### src/rtl/vliw_pkg.sv
// -----------------------------------------------------------------------------
// vliw_pkg
// Shared definitions for the two-slot (ALU + MEM) VLIW pipeline control logic.
//   hazState_e  : sequencing state of the hazard controller (RUN, WAIT)
//   pipeCtrl_t  : one cycle's worth of PC / pipeline-register controls
//   REG_ADDR_W  : register-file address width
//   DATA_W      : datapath width, also used for the performance counters
//   WAIT_CNT_W  : width of the memory wait counter (covers MEM_TIMEOUT <= 255)
//   satInc()    : saturating increment for DATA_W-wide counters
// -----------------------------------------------------------------------------
package vliw_pkg;

    localparam int REG_ADDR_W = 3;
    localparam int DATA_W     = 32;
    localparam int WAIT_CNT_W = 8;

    typedef enum logic {
        RUN  = 1'b0,
        WAIT = 1'b1
    } hazState_e;

    typedef struct packed {
        logic pcWrite;
        logic p1Write;
        logic p2Write;
        logic p3Write;
        logic p4Write;
        logic p1Flush;
        logic p2Bubble;
        logic p4Bubble;
    } pipeCtrl_t;

    // Canned control words: {pc,p1,p2,p3,p4 write, p1Flush, p2Bubble, p4Bubble}
    localparam pipeCtrl_t CTRL_NORMAL   = pipeCtrl_t'(8'b11111_000);
    localparam pipeCtrl_t CTRL_STALL    = pipeCtrl_t'(8'b00111_010);
    localparam pipeCtrl_t CTRL_REDIRECT = pipeCtrl_t'(8'b11111_110);
    localparam pipeCtrl_t CTRL_FREEZE   = pipeCtrl_t'(8'b00000_001);
    localparam pipeCtrl_t CTRL_RESET    = pipeCtrl_t'(8'b00000_111);

    function automatic logic [DATA_W-1:0] satInc(input logic [DATA_W-1:0] v);
        return (&v) ? v : v + DATA_W'(1);
    endfunction

endpackage

### src/rtl/vliw_hazard_ctrl_if.sv
// -----------------------------------------------------------------------------
// vliw_hazard_ctrl_if
// Bundle between the pipeline datapath and the hazard controller.
//   ID status  : id_valid, id_alu_rm/rn, id_mem_rn/rd, id_alu_useRn, id_mem_useRd
//   EX status  : ex_valid, ex_memRead, ex_mem_rd, ex_redirect
//   MEM status : mem_access, dmem_ready
//   Controls   : pc_write, p1..p4_write, p1_flush, p2_bubble, p4_bubble,
//                mem_timeout (sticky abandon flag)
//   Optional   : stall_cnt, flush_cnt, wait_cnt when HAZARD_PERF_CNT_EN is defined
// Modports: master = pipeline side, slave = hazard controller.
// -----------------------------------------------------------------------------
interface vliw_hazard_ctrl_if;
    import vliw_pkg::*;

    logic                  id_valid;
    logic [REG_ADDR_W-1:0] id_alu_rm;
    logic [REG_ADDR_W-1:0] id_alu_rn;
    logic [REG_ADDR_W-1:0] id_mem_rn;
    logic [REG_ADDR_W-1:0] id_mem_rd;
    logic                  id_alu_useRn;
    logic                  id_mem_useRd;
    logic                  ex_valid;
    logic                  ex_memRead;
    logic [REG_ADDR_W-1:0] ex_mem_rd;
    logic                  ex_redirect;
    logic                  mem_access;
    logic                  dmem_ready;

    logic                  pc_write;
    logic                  p1_write;
    logic                  p2_write;
    logic                  p3_write;
    logic                  p4_write;
    logic                  p1_flush;
    logic                  p2_bubble;
    logic                  p4_bubble;
    logic                  mem_timeout;

`ifdef HAZARD_PERF_CNT_EN
    logic [DATA_W-1:0]     stall_cnt;
    logic [DATA_W-1:0]     flush_cnt;
    logic [DATA_W-1:0]     wait_cnt;
`endif

    modport master (
        output id_valid, id_alu_rm, id_alu_rn, id_mem_rn, id_mem_rd,
               id_alu_useRn, id_mem_useRd,
               ex_valid, ex_memRead, ex_mem_rd, ex_redirect,
               mem_access, dmem_ready,
`ifdef HAZARD_PERF_CNT_EN
        input  stall_cnt, flush_cnt, wait_cnt,
`endif
        input  pc_write, p1_write, p2_write, p3_write, p4_write,
               p1_flush, p2_bubble, p4_bubble, mem_timeout
    );

    modport slave (
        input  id_valid, id_alu_rm, id_alu_rn, id_mem_rn, id_mem_rd,
               id_alu_useRn, id_mem_useRd,
               ex_valid, ex_memRead, ex_mem_rd, ex_redirect,
               mem_access, dmem_ready,
`ifdef HAZARD_PERF_CNT_EN
        output stall_cnt, flush_cnt, wait_cnt,
`endif
        output pc_write, p1_write, p2_write, p3_write, p4_write,
               p1_flush, p2_bubble, p4_bubble, mem_timeout
    );

endinterface

### src/rtl/vliw_load_use_detect.sv
// -----------------------------------------------------------------------------
// vliw_load_use_detect
// Purely combinational load-use hazard detector. Flags a hazard when the EX
// stage holds a valid load whose destination matches any source register that
// the ID-stage bundle actually reads.
//   exValid, exMemRead, exMemRd              : EX-stage load description
//   idValid, idAluRm, idAluRn, idMemRn,
//   idMemRd, idAluUseRn, idMemUseRd          : ID-stage sources and use qualifiers
//   hazard                                   : one-cycle stall required
// -----------------------------------------------------------------------------
module vliw_load_use_detect
    import vliw_pkg::*;
(
    input  logic                  exValid,
    input  logic                  exMemRead,
    input  logic [REG_ADDR_W-1:0] exMemRd,
    input  logic                  idValid,
    input  logic [REG_ADDR_W-1:0] idAluRm,
    input  logic [REG_ADDR_W-1:0] idAluRn,
    input  logic [REG_ADDR_W-1:0] idMemRn,
    input  logic [REG_ADDR_W-1:0] idMemRd,
    input  logic                  idAluUseRn,
    input  logic                  idMemUseRd,
    output logic                  hazard
);

    logic srcMatch;

    // rm and the MEM base register are always read; rn only when the ALU
    // takes its B operand from the register file, rd only for store data.
    assign srcMatch = (exMemRd == idAluRm)
                    | (exMemRd == idMemRn)
                    | (idAluUseRn & (exMemRd == idAluRn))
                    | (idMemUseRd & (exMemRd == idMemRd));

    assign hazard = exValid & exMemRead & idValid & srcMatch;

endmodule

### src/rtl/vliw_hazard_ctrl.sv
// -----------------------------------------------------------------------------
// vliw_hazard_ctrl
// Pipeline sequencing controller for the two-slot VLIW core. Drives the load
// enables, flush and bubble controls of PC, p1 (IF/ID), p2 (ID/EX), p3 (EX/MEM)
// and p4 (MEM/WB). Priority: memory-wait freeze > EX redirect > load-use stall.
//   clk         : core clock
//   reset       : synchronous, active-low reset
//   hz (slave)  : pipeline status in, pipeline controls out
// Parameter MEM_TIMEOUT (2..255): WAIT cycles after which an access is abandoned.
// Optional feature: define HAZARD_PERF_CNT_EN to add saturating stall / flush /
// wait counters on the interface.
// -----------------------------------------------------------------------------
module vliw_hazard_ctrl
    import vliw_pkg::*;
#(
    parameter int MEM_TIMEOUT = 16
) (
    input  logic              clk,
    input  logic              reset,
    vliw_hazard_ctrl_if.slave hz
);

    // The WAIT cycle whose ordinal equals MEM_TIMEOUT is the abandon cycle.
    localparam logic [WAIT_CNT_W-1:0] WAIT_LAST = WAIT_CNT_W'(MEM_TIMEOUT - 1);

    hazState_e             state;
    hazState_e             stateNext;
    logic [WAIT_CNT_W-1:0] waitCnt;
    logic [WAIT_CNT_W-1:0] waitCntNext;
    logic                  timeoutFlag;
    logic                  timeoutFlagNext;
    logic                  loadUse;
    logic                  freeze;
    pipeCtrl_t             ctrl;

    vliw_load_use_detect uLoadUse (
        .exValid    (hz.ex_valid),
        .exMemRead  (hz.ex_memRead),
        .exMemRd    (hz.ex_mem_rd),
        .idValid    (hz.id_valid),
        .idAluRm    (hz.id_alu_rm),
        .idAluRn    (hz.id_alu_rn),
        .idMemRn    (hz.id_mem_rn),
        .idMemRd    (hz.id_mem_rd),
        .idAluUseRn (hz.id_alu_useRn),
        .idMemUseRd (hz.id_mem_useRd),
        .hazard     (loadUse)
    );

    // NOTE: state registers use non-blocking assignments so every flop samples
    // the pre-edge values, independent of statement order.
    always_ff @(posedge clk) begin
        if (!reset) begin
            state       <= RUN;
            waitCnt     <= '0;
            timeoutFlag <= 1'b0;
        end else begin
            state       <= stateNext;
            waitCnt     <= waitCntNext;
            timeoutFlag <= timeoutFlagNext;
        end
    end

    // NOTE: every signal written here gets a default first, so no path can
    // leave it unassigned and infer a latch.
    always_comb begin
        stateNext       = state;
        waitCntNext     = waitCnt;
        timeoutFlagNext = timeoutFlag;
        freeze          = 1'b0;
        ctrl            = CTRL_NORMAL;

        case (state)
            RUN: begin
                if (hz.mem_access && !hz.dmem_ready) begin
                    stateNext   = WAIT;
                    waitCntNext = '0;
                    freeze      = 1'b1;
                end
            end
            WAIT: begin
                if (hz.dmem_ready) begin
                    // Exit cycle: behaves as a completed access in RUN.
                    stateNext   = RUN;
                    waitCntNext = '0;
                end else if (waitCnt == WAIT_LAST) begin
                    // Abandon: the access is treated as complete so p3 can
                    // advance instead of re-requesting forever.
                    stateNext       = RUN;
                    waitCntNext     = '0;
                    timeoutFlagNext = 1'b1;
                end else begin
                    waitCntNext = waitCnt + WAIT_CNT_W'(1);
                    freeze      = 1'b1;
                end
            end
            default: begin
                stateNext   = RUN;
                waitCntNext = '0;
            end
        endcase

        if (freeze) begin
            ctrl = CTRL_FREEZE;
        end else if (hz.ex_redirect) begin
            ctrl = CTRL_REDIRECT;
        end else if (loadUse) begin
            ctrl = CTRL_STALL;
        end

        if (!reset) begin
            ctrl = CTRL_RESET;
        end

        hz.pc_write    = ctrl.pcWrite;
        hz.p1_write    = ctrl.p1Write;
        hz.p2_write    = ctrl.p2Write;
        hz.p3_write    = ctrl.p3Write;
        hz.p4_write    = ctrl.p4Write;
        hz.p1_flush    = ctrl.p1Flush;
        hz.p2_bubble   = ctrl.p2Bubble;
        hz.p4_bubble   = ctrl.p4Bubble;
        // Held low while reset is asserted, not just after the reset edge.
        hz.mem_timeout = timeoutFlag & reset;
    end

`ifdef HAZARD_PERF_CNT_EN
    logic [DATA_W-1:0] stallCnt;
    logic [DATA_W-1:0] flushCnt;
    logic [DATA_W-1:0] waitCycCnt;
    logic              stallEvt;
    logic              flushEvt;
    logic              waitEvt;

    // Events mirror the action actually taken, so a redirect that masks a
    // load-use counts only as a flush.
    assign stallEvt = !freeze && !hz.ex_redirect && loadUse;
    assign flushEvt = !freeze && hz.ex_redirect;
    assign waitEvt  = (state == WAIT);

    always_ff @(posedge clk) begin
        if (!reset) begin
            stallCnt   <= '0;
            flushCnt   <= '0;
            waitCycCnt <= '0;
        end else begin
            if (stallEvt) stallCnt   <= satInc(stallCnt);
            if (flushEvt) flushCnt   <= satInc(flushCnt);
            if (waitEvt)  waitCycCnt <= satInc(waitCycCnt);
        end
    end

    assign hz.stall_cnt = stallCnt;
    assign hz.flush_cnt = flushCnt;
    assign hz.wait_cnt  = waitCycCnt;
`endif

endmodule

### src/flat_wrapper.sv
// flat-port wrapper written by rule: the top's interface ports become plain ports
module vliw_hazard_ctrl_flat import vliw_pkg::*;
#(
    parameter int MEM_TIMEOUT = 16
)
  (clk, reset, hz_id_valid, hz_id_alu_rm, hz_id_alu_rn, hz_id_mem_rn, hz_id_mem_rd, hz_id_alu_useRn, hz_id_mem_useRd, hz_ex_valid, hz_ex_memRead, hz_ex_mem_rd, hz_ex_redirect, hz_mem_access, hz_dmem_ready, hz_pc_write, hz_p1_write, hz_p2_write, hz_p3_write, hz_p4_write, hz_p1_flush, hz_p2_bubble, hz_p4_bubble, hz_mem_timeout);
  vliw_hazard_ctrl_if hz_i ();
  input  logic clk;
  input  logic reset;
  input wire logic [$bits(hz_i.id_valid)-1:0] hz_id_valid;
  input wire logic [$bits(hz_i.id_alu_rm)-1:0] hz_id_alu_rm;
  input wire logic [$bits(hz_i.id_alu_rn)-1:0] hz_id_alu_rn;
  input wire logic [$bits(hz_i.id_mem_rn)-1:0] hz_id_mem_rn;
  input wire logic [$bits(hz_i.id_mem_rd)-1:0] hz_id_mem_rd;
  input wire logic [$bits(hz_i.id_alu_useRn)-1:0] hz_id_alu_useRn;
  input wire logic [$bits(hz_i.id_mem_useRd)-1:0] hz_id_mem_useRd;
  input wire logic [$bits(hz_i.ex_valid)-1:0] hz_ex_valid;
  input wire logic [$bits(hz_i.ex_memRead)-1:0] hz_ex_memRead;
  input wire logic [$bits(hz_i.ex_mem_rd)-1:0] hz_ex_mem_rd;
  input wire logic [$bits(hz_i.ex_redirect)-1:0] hz_ex_redirect;
  input wire logic [$bits(hz_i.mem_access)-1:0] hz_mem_access;
  input wire logic [$bits(hz_i.dmem_ready)-1:0] hz_dmem_ready;
  output wire logic [$bits(hz_i.pc_write)-1:0] hz_pc_write;
  output wire logic [$bits(hz_i.p1_write)-1:0] hz_p1_write;
  output wire logic [$bits(hz_i.p2_write)-1:0] hz_p2_write;
  output wire logic [$bits(hz_i.p3_write)-1:0] hz_p3_write;
  output wire logic [$bits(hz_i.p4_write)-1:0] hz_p4_write;
  output wire logic [$bits(hz_i.p1_flush)-1:0] hz_p1_flush;
  output wire logic [$bits(hz_i.p2_bubble)-1:0] hz_p2_bubble;
  output wire logic [$bits(hz_i.p4_bubble)-1:0] hz_p4_bubble;
  output wire logic [$bits(hz_i.mem_timeout)-1:0] hz_mem_timeout;
  assign hz_i.id_valid = hz_id_valid;
  assign hz_i.id_alu_rm = hz_id_alu_rm;
  assign hz_i.id_alu_rn = hz_id_alu_rn;
  assign hz_i.id_mem_rn = hz_id_mem_rn;
  assign hz_i.id_mem_rd = hz_id_mem_rd;
  assign hz_i.id_alu_useRn = hz_id_alu_useRn;
  assign hz_i.id_mem_useRd = hz_id_mem_useRd;
  assign hz_i.ex_valid = hz_ex_valid;
  assign hz_i.ex_memRead = hz_ex_memRead;
  assign hz_i.ex_mem_rd = hz_ex_mem_rd;
  assign hz_i.ex_redirect = hz_ex_redirect;
  assign hz_i.mem_access = hz_mem_access;
  assign hz_i.dmem_ready = hz_dmem_ready;
  assign hz_pc_write = hz_i.pc_write;
  assign hz_p1_write = hz_i.p1_write;
  assign hz_p2_write = hz_i.p2_write;
  assign hz_p3_write = hz_i.p3_write;
  assign hz_p4_write = hz_i.p4_write;
  assign hz_p1_flush = hz_i.p1_flush;
  assign hz_p2_bubble = hz_i.p2_bubble;
  assign hz_p4_bubble = hz_i.p4_bubble;
  assign hz_mem_timeout = hz_i.mem_timeout;
  vliw_hazard_ctrl #(.MEM_TIMEOUT(MEM_TIMEOUT)) u_core (.clk(clk), .reset(reset), .hz(hz_i));
endmodule
### config.mk
export PLATFORM = asap7
export DESIGN_NAME = vliw_hazard_ctrl_flat
export DESIGN_NICKNAME = d
export VERILOG_FILES = /design/src/rtl/vliw_pkg.sv /design/src/rtl/vliw_hazard_ctrl_if.sv /design/src/rtl/vliw_load_use_detect.sv /design/src/rtl/vliw_hazard_ctrl.sv /design/src/flat_wrapper.sv
export SDC_FILE = /design/constraint.sdc
export NUM_CORES = 1
export LEC_CHECK = 0
export BUFFER_PORTS_ARGS = -buffer_cell BUFx2_ASAP7_75t_R
export CORE_MARGIN = 1
export CORE_UTILIZATION = 48
export CORNER = WC
export DETAILED_ROUTE_END_ITERATION = 16
export PLACE_DENSITY = 0.88
export SYNTH_ARGS = -nofsm -noshare
export SYNTH_HDL_FRONTEND = slang
export SYNTH_SLANG_ARGS = --single-unit
### constraint.sdc
# times in ps, capacitances in fF
create_clock -name clk -period 416 [get_ports clk]
set_input_delay 20.8 -clock clk [delete_from_list [all_inputs] [get_ports clk]]
set_output_delay 20.8 -clock clk [all_outputs]
set_load 2 [all_outputs]
==> metrics.txt, run 1 <==
status complete, but fails checks; violated checks setup timing; first-pass GRT wire length roughly 350 microns; # IOs 34; DRC violations left 0; Routed WL between 200 and 250 microns; Slew @ Worst Pin between 90 and 100 ps; hold worst-path end u_core.timeoutFlag; relative slew slack 0.708; Reg clk slew, reported paths between 30 and 40 ps; pin count of the biggest net entering global routing 10; final hold vios 0; post-synthesis sequential area ratio 0.275; worst skew pair latency between 50 and 60 ps; HP Class input pin to flop; final net count between 150 and 200; Mean Syn Cell Area about 0.13 sq um; crit path cell chain OR4x2 > OR3x2 > OAI21x1 > AND4x2 > AO21x2 > BUFx6f; Die ar. roughly 45 sq um; Final Power approximately 0.057 mW; initial drt markers 7; Layout Utilization 0.715; Critical R2R Capture u_core.waitCnt[7]; slowest stage delay, CP around 84 ps; Max clock buf depth 2; final period utilization 1.07; critical path's slowest cell DFFHQNx1; Peak VDD IR between 1.5 and 2 mV; Area contributors post-synth DFFHQNx1, XNOR2x2, AND3x1; row count 17; Power Dens Cells roughly 3800 nW/um^2; max-slew violation count 0; share of cells above drive strength 1 0.605; reg-to-reg critical path startpoint u_core.waitCnt[2]; FMAX 2240 MHz; IO buf count 33; routability cong. 0.479; H-tree depth 1; DRT Pass-1 Iters 2; final setup fails 6; global route overflow 0; clock sinks 10; syn nets about 110; Die X around 6.7 microns; max cap viols 0; hold wc startpoint hz_dmem_ready; Detailed Place HPWL about 180 microns; M4 WL about 25 microns; CP endpoint kind primary output; Register-to-Register Path Depth 6; hold path depth 3; critical path type flop to primary output; Worst Hold Slack approximately 8.8 ps; Wirelength per Cell ~1.4 microns; Worst EP arrival 425 ps; Setup WS post-layout -30.1 ps; Tmin final about 450 ps; root buffer cell BUFx2; n_diodes 0; Critical Path RT just under 400 ps; vias in the first global route between 900 and 1k; Syn Inst Count 84; Post-Syn Area between 10 and 15 sq um; area grow syn2layout 44.1%; CTS Buf Count 3; reg-to-reg slack, setup ~19 ps; Syn. warnings 1; Die Height 6.70 microns; Initial Util 0.497; TritonCTS clock tree built; clk_skew 3.45 ps; cell taking the most area after synthesis DFFHQNx1; count of cell types in the netlist 22; post-route ant nets 0; average via count per standard cell ~5.6; crit start category flop; P_leak 192 nW; core area approximately 21 sq um; Yosys top cell area share 0.275; WL M2 74 microns; gr usage total 0.0631; M3 routed wirelength roughly 100 microns; crit path max fanout 4; pre-CTS setup slack between 20 and 25 ps; RSZ-0062 raised after global routing yes; flops & latches, synth 10; total number of vias 920
## stage by stage
stage	area (sq um)	TNS, ps	instances
after CTS	14.9	-108	161
after global placement	14.1	0	153
after floorplan	10.6	-16.7	84
after detailed placement	14.1	0	153
after global routing	15.3	-165	163
final	15.3	-84.7	163
## registers in the layout (all words and copies together) (netlist names)
signal	count
u_core.state	1
u_core.timeoutFlag	1
u_core.waitCnt	8
## power breakdown
group / switching, mW / internal [mW] / total, mW
clock network: 0.00795 / 0.00914 / 0.0171
logic: 0.00674 / 0.0104 / 0.0173
registers: 0.000269 / 0.0226 / 0.0229
total: 0.0150 / 0.0422 / 0.0573
## cell families after synthesis
kind of cell | share of synthesized area
buffers and inverters | 0.0523
flip-flops | 0.275
AND/OR/NAND/NOR | 0.321
XOR/XNOR | 0.227
AO/OA/AOI/OAI | 0.124
## critical path, delay by kind of cell, from the launching register on
family          cells  cell delay (ps)
buf+inv             1               24
compound gates      2               65
simple gates        3              192
flops               1               84
## cells in the mapped netlist
| library cell | instances |
|---|---|
| INVx1 | 6 |
| BUFx2 | 4 |
| AND3x1 | 8 |
| OAI21x1 | 3 |
| OR3x1 | 8 |
| AO22x1 | 1 |
| OR5x2 | 1 |
| NAND2x1 | 5 |
| XOR2x2 | 3 |
| OR3x2 | 1 |
| AO21x2 | 2 |
| AND4x2 | 1 |
| XNOR2x2 | 12 |
| AO21x1 | 2 |
| AND4x1 | 3 |
| OR2x2 | 1 |
| NOR2x1 | 3 |
| AOI21x1 | 3 |
| OA21x2 | 1 |
| AND2x2 | 5 |
| DFFHQNx1 | 10 |
| OR4x2 | 1 |
## metal layers
metal / track usage / vias to the layer above / part of all wire
M5: 0.0239 / 0 / 0.081
M4: 0.0428 / 23 / 0.11
M7: 0 / - / 0
M1: - / 374 / -
M6: 0 / 0 / 0
M3: 0.121 / 74 / 0.46
M2: 0.124 / 449 / 0.33
## worst max path at each step
stage | to | cells after the start | slack, ps | start
after CTS | hz_p2_bubble | 6 | -33 | u_core.waitCnt[1]
after detailed placement | u_core.waitCnt[7] | 6 | 21 | u_core.waitCnt[2]
after floorplan | hz_p3_write | 6 | -7 | u_core.waitCnt[0]
after global routing | hz_p2_bubble | 6 | -41 | u_core.waitCnt[2]
final | hz_p2_bubble | 6 | -30 | u_core.waitCnt[2]
after global placement | u_core.waitCnt[7] | 6 | 25 | u_core.waitCnt[3]
## cell type report
type / instances / area, sq um
Clock buffer: 4 / 0.335
Timing Repair Buffer: 45 / 3.62
Sequential cell: 10 / 2.92
Multi-Input combinational cell: 64 / 7.12
Tap cell: 34 / 0.991
Inverter: 6 / 0.277
Fill cell: 107 / 6.07
## placed cells by master, fill, tap and decap left out, drive strengths merged
cell    Yosys  routed
NOR2        3       3
OA21        1       1
OR3         9       9
DFFHQN     10      10
AND4        4       4
XNOR2      12      12
OR5         1       1
XOR2        3       3
AND3        8       8
OR2         1       1
AO22        1       1
NAND2       5       5
INV         6       6
AOI21       3       3
BUF         4      49
AND2        5       5
OR4         1       1
OAI21       3       3
AO21        4       4
## repair_timing
item | CTS | global route
setup buffers | 3 | 2
cloned | 0 | 0
hold buffers | 1 | 0
resized for setup | 7 | 5
pin swaps | 5 | 5
hold endpoints to repair | 2 | 0
endpoints found under the setup margin | 8 | 8
Power figures use the tool's default switching activity.
==> run 2: changes to the inputs <==
clock period = 440 ps   (was 416 ps; I/O delays follow)
==> run 2 against run 1 <==
The flow still finishes with violations (setup timing). Clock skew down 0.23 ps. Total power decreased by 14%. Global-route usage about the same. Worst setup slack better by 26 ps. Design area decreased by 3.7%. Critical path type unchanged. Largest cell class unchanged.
==> metrics.txt, run 2 (same netlist as run 1, synthesis figures left out) <==
status complete, but fails checks (unchanged); violated checks setup timing (unchanged); global route overflow 0 (unchanged); Critical Path RT 418 ps (was 395 ps); reg-to-reg slack, setup 47 ps (was 19 ps); TritonCTS clock tree built (unchanged); Slew @ Worst Pin 95.1 ps (was 93.5 ps); Routed WL 213 microns (was 221 microns); max cap viols 0 (unchanged); final net count 152 (was 155); average via count per standard cell 5.71 (was 5.64); clock sinks 10 (unchanged); Layout Utilization 0.689 (was 0.715); critical path's slowest cell DFFHQNx1 (unchanged); P_leak 179 nW (was 192 nW); CTS Buf Count 3 (unchanged); fillers 116 (was 107); Reg clk slew, reported paths 28 ps (was 31 ps); root buffer cell BUFx2 (unchanged); Tmin final approximately 440 ps; Power Dens Cells 3360 nW/um^2 (was 3760 nW/um^2); Final Power 0.0494 mW (was 0.0573 mW); Max clock buf depth 2 (unchanged); largest registers u_core.waitCnt: 8 flops, u_core.state: 1 flops, u_core.timeoutFlag: 1 flops (unchanged); worst skew pair latency 58 ps (was 59 ps); final setup fails 1 (was 6); crit path cell chain OR4x2 > OR3x2 > OAI21x1 > AND4x2 > AO21x2 > BUFx6f (unchanged); CP endpoint kind primary output (unchanged); pin count of the biggest net entering global routing 10 (unchanged); first-pass GRT wire length 350 microns (was 354 microns); IO buf count 33 (unchanged); max-slew violation count 0 (unchanged); initial drt markers 12 (was 7); core area 21.3 sq um (unchanged); crit path max fanout 4 (unchanged); Die X 6.70 microns (unchanged); pre-CTS setup slack 25.2 ps (was 20.9 ps); critical path type flop to primary output (unchanged); Biggest register u_core.waitCnt (unchanged); Peak VDD IR 1.46 mV (was 1.64 mV); commonest non-fill, non-tap cell in the layout BUFx2 (unchanged); area grow syn2layout 38.7% (was 44.1%); Initial Util 0.497 (unchanged); final period utilization 1.01; n_diodes 0 (unchanged); Worst EP arrival 422 ps (was 425 ps); # IOs 34 (unchanged); H-tree depth 1 (unchanged); relative slew slack 0.703 (was 0.708); Die ar. 44.8 sq um (unchanged); RSZ-0062 raised after global routing yes (unchanged); Setup WS post-layout -4.42 ps (was -30.1 ps); total number of vias 908 (was 920); clk_skew 3.22 ps (was 3.45 ps); HP Class input pin to flop (unchanged); final hold vios 0 (unchanged); share of cells above drive strength 1 0.592 (was 0.605); crit start category flop (unchanged); slowest stage delay, CP 82 ps (was 84 ps); row count 17 (unchanged); Wirelength per Cell 1.34 microns (was 1.36 microns); post-route ant nets 0 (unchanged); DRT Pass-1 Iters 2 (unchanged); DRC violations left 0 (unchanged); most frequent cells in the layout BUFx2, XNOR2x2, DFFHQNx1 (unchanged); vias in the first global route 964 (was 920); Detailed Place HPWL 180 microns (about the same); FMAX 2250 MHz; max reg flops 8 (unchanged); gr usage total 0.0628 (was 0.0631); routability cong. 0.473 (was 0.479); Die Height 6.70 microns (unchanged)
## run 2: changes by cell type in the layout (fill, tap and decap cells not counted), sizes merged
| cell | previous run | this run |
|---|---|---|
| BUF | 49 | 45 |
## run 2: worst max-delay path: cells and delay by family, from the launching register on
kind,cells,cell delay (ps)
flip-flops,1,82
AND/OR/NAND/NOR,3,194
buffers and inverters,1,24
AO/OA/AOI/OAI,2,65
## run 2: final cells by class
cell class | count | area [sq um] | area share
multi-input cells | 64 | 7.12 | 0.485
repair buffers | 42 | 3.16 | 0.215
flip-flops and latches | 10 | 2.92 | 0.199
well taps | 34 | 0.991 | 0.0675
inverters | 6 | 0.277 | 0.0189
clock buffers | 3 | 0.219 | 0.0149
## run 2: per-stage QoR
stage	cells	TNS [ps]	instance area [sq um]	hold slack [ps]
after CTS	158	-8.93	14.6	13.5
final	159	-4.42	14.7	12.8
after global placement	150	0	13.9	64.1
after detailed placement	150	0	13.9	64.1
after global routing	159	-28.5	14.7	13.1
after floorplan	84	0	10.6	24.9
## run 2: routing by layer
layer  wire, microns  vias up  track usage
M3               107       57        0.134
M6                 0        0            0
M5                23        0       0.0338
M1                 -      367            -
M4                21       30       0.0340
M2                61      454        0.106
M7                 0        -            0
## run 2: final timing paths
check / to / depth (start not counted) / from
worst min register to register: u_core.timeoutFlag / 1 / u_core.timeoutFlag
worst min-delay path: u_core.timeoutFlag / 3 / hz_dmem_ready
worst max register to register: u_core.waitCnt[7] / 6 / u_core.waitCnt[0]
worst max-delay path: hz_p2_bubble / 6 / u_core.waitCnt[1]
## run 2: repair_timing
action / 4_1_cts / 5_1_grt
setup buffers: 4 / 1
hold buffers: 1 / 0
setup endpoints to repair: 8 / 6
pin swaps: 4 / 2
endpoints found under the hold margin: 2 / 0
gates resized for setup: 2 / 3
## run 2: power breakdown
group / switching, mW / internal (mW) / total, mW / leakage [nW]
Clock: 0.00681 / 0.00545 / 0.0123 / 2.83
Combinational: 0.00617 / 0.00909 / 0.0154 / 150
Sequential: 0.000259 / 0.0214 / 0.0217 / 25.3
Total: 0.0132 / 0.0360 / 0.0494 / 179
==> run 3: changes to the inputs <==
MAX_ROUTING_LAYER = M5   (was not set)
==> run 3 against run 2 <==
The flow still finishes with violations (setup timing). Non-clock buffer count rose by 2. Design area up 1.8%. Count of clock-buffer cells in the layout is 1 higher. First-iteration DRC count shrank 33%. Routed wire length up 0.47%. Largest power group unchanged. Critical path depth did not move. Total power is 7.3% higher. Flip-flop and latch count is the same. Clock skew rose by 1.3 ps. Sequential power about the same.
==> metrics.txt, run 3 (same netlist as run 1, synthesis figures left out) <==
hold path depth 3 (unchanged); Register-to-Register Path Depth 7 (was 6); combinational power share 0.293 (was 0.312); share of cells above drive strength 1 0.602 (was 0.592); Critical Path RT 418 ps (about the same); Power Dens Cells 3540 nW/um^2 (was 3360 nW/um^2); Wirelength per Cell 1.32 microns (was 1.34 microns); most frequent cells in the layout BUFx2, XNOR2x2, DFFHQNx1 (unchanged); average via count per standard cell 5.56 (was 5.71); critical path type flop to primary output (unchanged); Net Switching 0.0136 mW (was 0.0132 mW); reg-to-reg slack, setup 14 ps (was 47 ps); Inst Count DP 150 (unchanged); M4 WL 19 microns (was 21 microns); Detailed Place HPWL 179 microns (was 180 microns); largest registers u_core.waitCnt: 8 flops, u_core.state: 1 flops, u_core.timeoutFlag: 1 flops (unchanged); vias in the first global route 925 (was 964); Reg clk slew, reported paths 30 ps (was 28 ps); TritonCTS clock tree built (unchanged); Worst EP arrival 426 ps (was 422 ps); Peak VDD IR 1.30 mV (was 1.46 mV); slowest stage delay, CP 83 ps (was 82 ps); initial drt markers 8 (was 12); routability cong. 0.520 (was 0.473); violated checks setup timing (unchanged); pre-CTS setup slack 27.0 ps (was 25.2 ps); max reg flops 8 (unchanged); total number of vias 900 (was 908); crit path cell chain OR4x2 > OR3x2 > OAI21x1 > AND4x2 > AO21x2 > BUFx6f (unchanged); first-pass GRT wire length 339 microns (was 350 microns); Slew @ Worst Pin 93.5 ps (was 95.1 ps); reg-to-reg critical path startpoint u_core.waitCnt[1] (was u_core.waitCnt[0]); Max clock buf depth 2 (unchanged); status complete, but fails checks (unchanged); RSZ-0062 raised after global routing yes (unchanged); power share of the clock group 0.297 (was 0.248); Tmin final 448 ps (was 444 ps); area grow syn2layout 41.2% (was 38.7%); CP endpoint kind primary output (unchanged); sw frac 0.257 (was 0.268); gr usage total 0.0798 (was 0.0628); CTS Buf Count 3 (unchanged); Worst Hold Slack 12.0 ps (was 12.8 ps); row count 17 (unchanged); global route overflow 0 (unchanged); worst skew pair latency 59 ps (was 58 ps); n_diodes 0 (unchanged); final hold vios 0 (unchanged); final period utilization 1.02 (was 1.01); max cap viols 0 (unchanged); relative slew slack 0.708 (was 0.703); IO buf count 33 (unchanged); final net count 154 (was 152); internal power 0.0392 mW (was 0.0360 mW); FMAX 2230 MHz (was 2250 MHz); pin count of the biggest net entering global routing 10 (unchanged); DRC violations left 0 (unchanged); crit path max fanout 4 (unchanged); crit start category flop (unchanged); Die ar. 44.8 sq um (unchanged); clk_skew 4.48 ps (was 3.22 ps); clock sinks 10 (unchanged); Initial Util 0.497 (unchanged); H-tree depth 1 (unchanged); Die Height 6.70 microns (unchanged); Reg power frac 0.409 (was 0.439); hold wc startpoint hz_dmem_ready (unchanged); final setup fails 1 (unchanged); max-slew violation count 0 (unchanged); Routed WL 214 microns (was 213 microns); Biggest register u_core.waitCnt (unchanged); HP Class input pin to flop (unchanged); WL M2 61 microns (unchanged); Finished Layout Cells 162 (was 159); critical path's slowest cell DFFHQNx1 (unchanged); Critical R2R Capture u_core.waitCnt[7] (unchanged); Die X 6.70 microns (unchanged); P_leak 183 nW (was 179 nW); hold worst-path end u_core.timeoutFlag (unchanged); root buffer cell BUFx2 (unchanged); Setup WS post-layout -8.05 ps (was -4.42 ps); DRT Pass-1 Iters 2 (unchanged); post-route ant nets 0 (unchanged); commonest non-fill, non-tap cell in the layout BUFx2 (unchanged); M3 routed wirelength 103 microns (was 107 microns); # IOs 34 (unchanged); core area 21.3 sq um (unchanged)
-- run 3: changes by cell type in the layout (fill, tap and decap cells not counted), sizes merged --
cell / delta
BUF: +3
-- run 3: how the worst max path moves through the flow --
stage,from,to,depth (start not counted)
floorplan,u_core.waitCnt[0],hz_p3_write,6
global placement,u_core.waitCnt[3],hz_p2_bubble,6
detailed placement,u_core.waitCnt[3],hz_p2_bubble,6
CTS,u_core.waitCnt[2],hz_p2_bubble,6
global route,u_core.waitCnt[1],hz_p2_bubble,6
finish,u_core.waitCnt[1],hz_p2_bubble,6
-- run 3: area by class of cell --
class                      instances  area (sq um)
inverter                           6         0.277
sequential                        10          2.92
clock buffer                       4         0.335
timing repair buffer              44          3.31
multi-input combinational         64          7.12
fill                             109          6.37
tap                               34         0.991
-- run 3: timing repair --
action / CTS / global route
resized for setup: 2 / 3
pin swaps: 4 / 4
setup buffers: 5 / 2
endpoints found under the hold margin: 2 / 0
hold buffers: 1 / 0
setup endpoints to repair: 8 / 6
-- run 3: per-layer routing --
layer	GRT usage	share of wire
M5	0.0428	0.14
M4	0.0301	0.089
M6	-	0
M3	0.123	0.48
M7	-	0
M2	0.106	0.29
-- run 3: power by group through the flow --
stage               clock network, mW  logic (mW)  registers [mW]
global route                   0.0169      0.0161          0.0217
global placement                    0      0.0146          0.0224
floorplan                           0     0.00946          0.0225
detailed placement                  0      0.0148          0.0224
CTS                            0.0161      0.0153          0.0217
finish                         0.0157      0.0155          0.0217
-- run 3: per-stage QoR --
step / TNS [ps] / utilization / total power, mW / instance area (sq um)
after floorplan: 0 / - / 0.0320 / 10.6
after global placement: 0 / 0.653 / 0.0371 / 13.9
after detailed placement: 0 / 0.653 / 0.0372 / 13.9
after CTS: -9.30 / 0.692 / 0.0531 / 14.8
after global routing: -40.8 / 0.701 / 0.0546 / 14.9
final: -8.05 / 0.701 / 0.0530 / 14.9
-- run 3: critical path: cells and delay by family (launching register included) --
family	cells	cell delay, ps
and+or+nand+nor	3	193
AOI/OAI and AO/OA	2	66
buffers and inverters	1	25
DFF	1	83
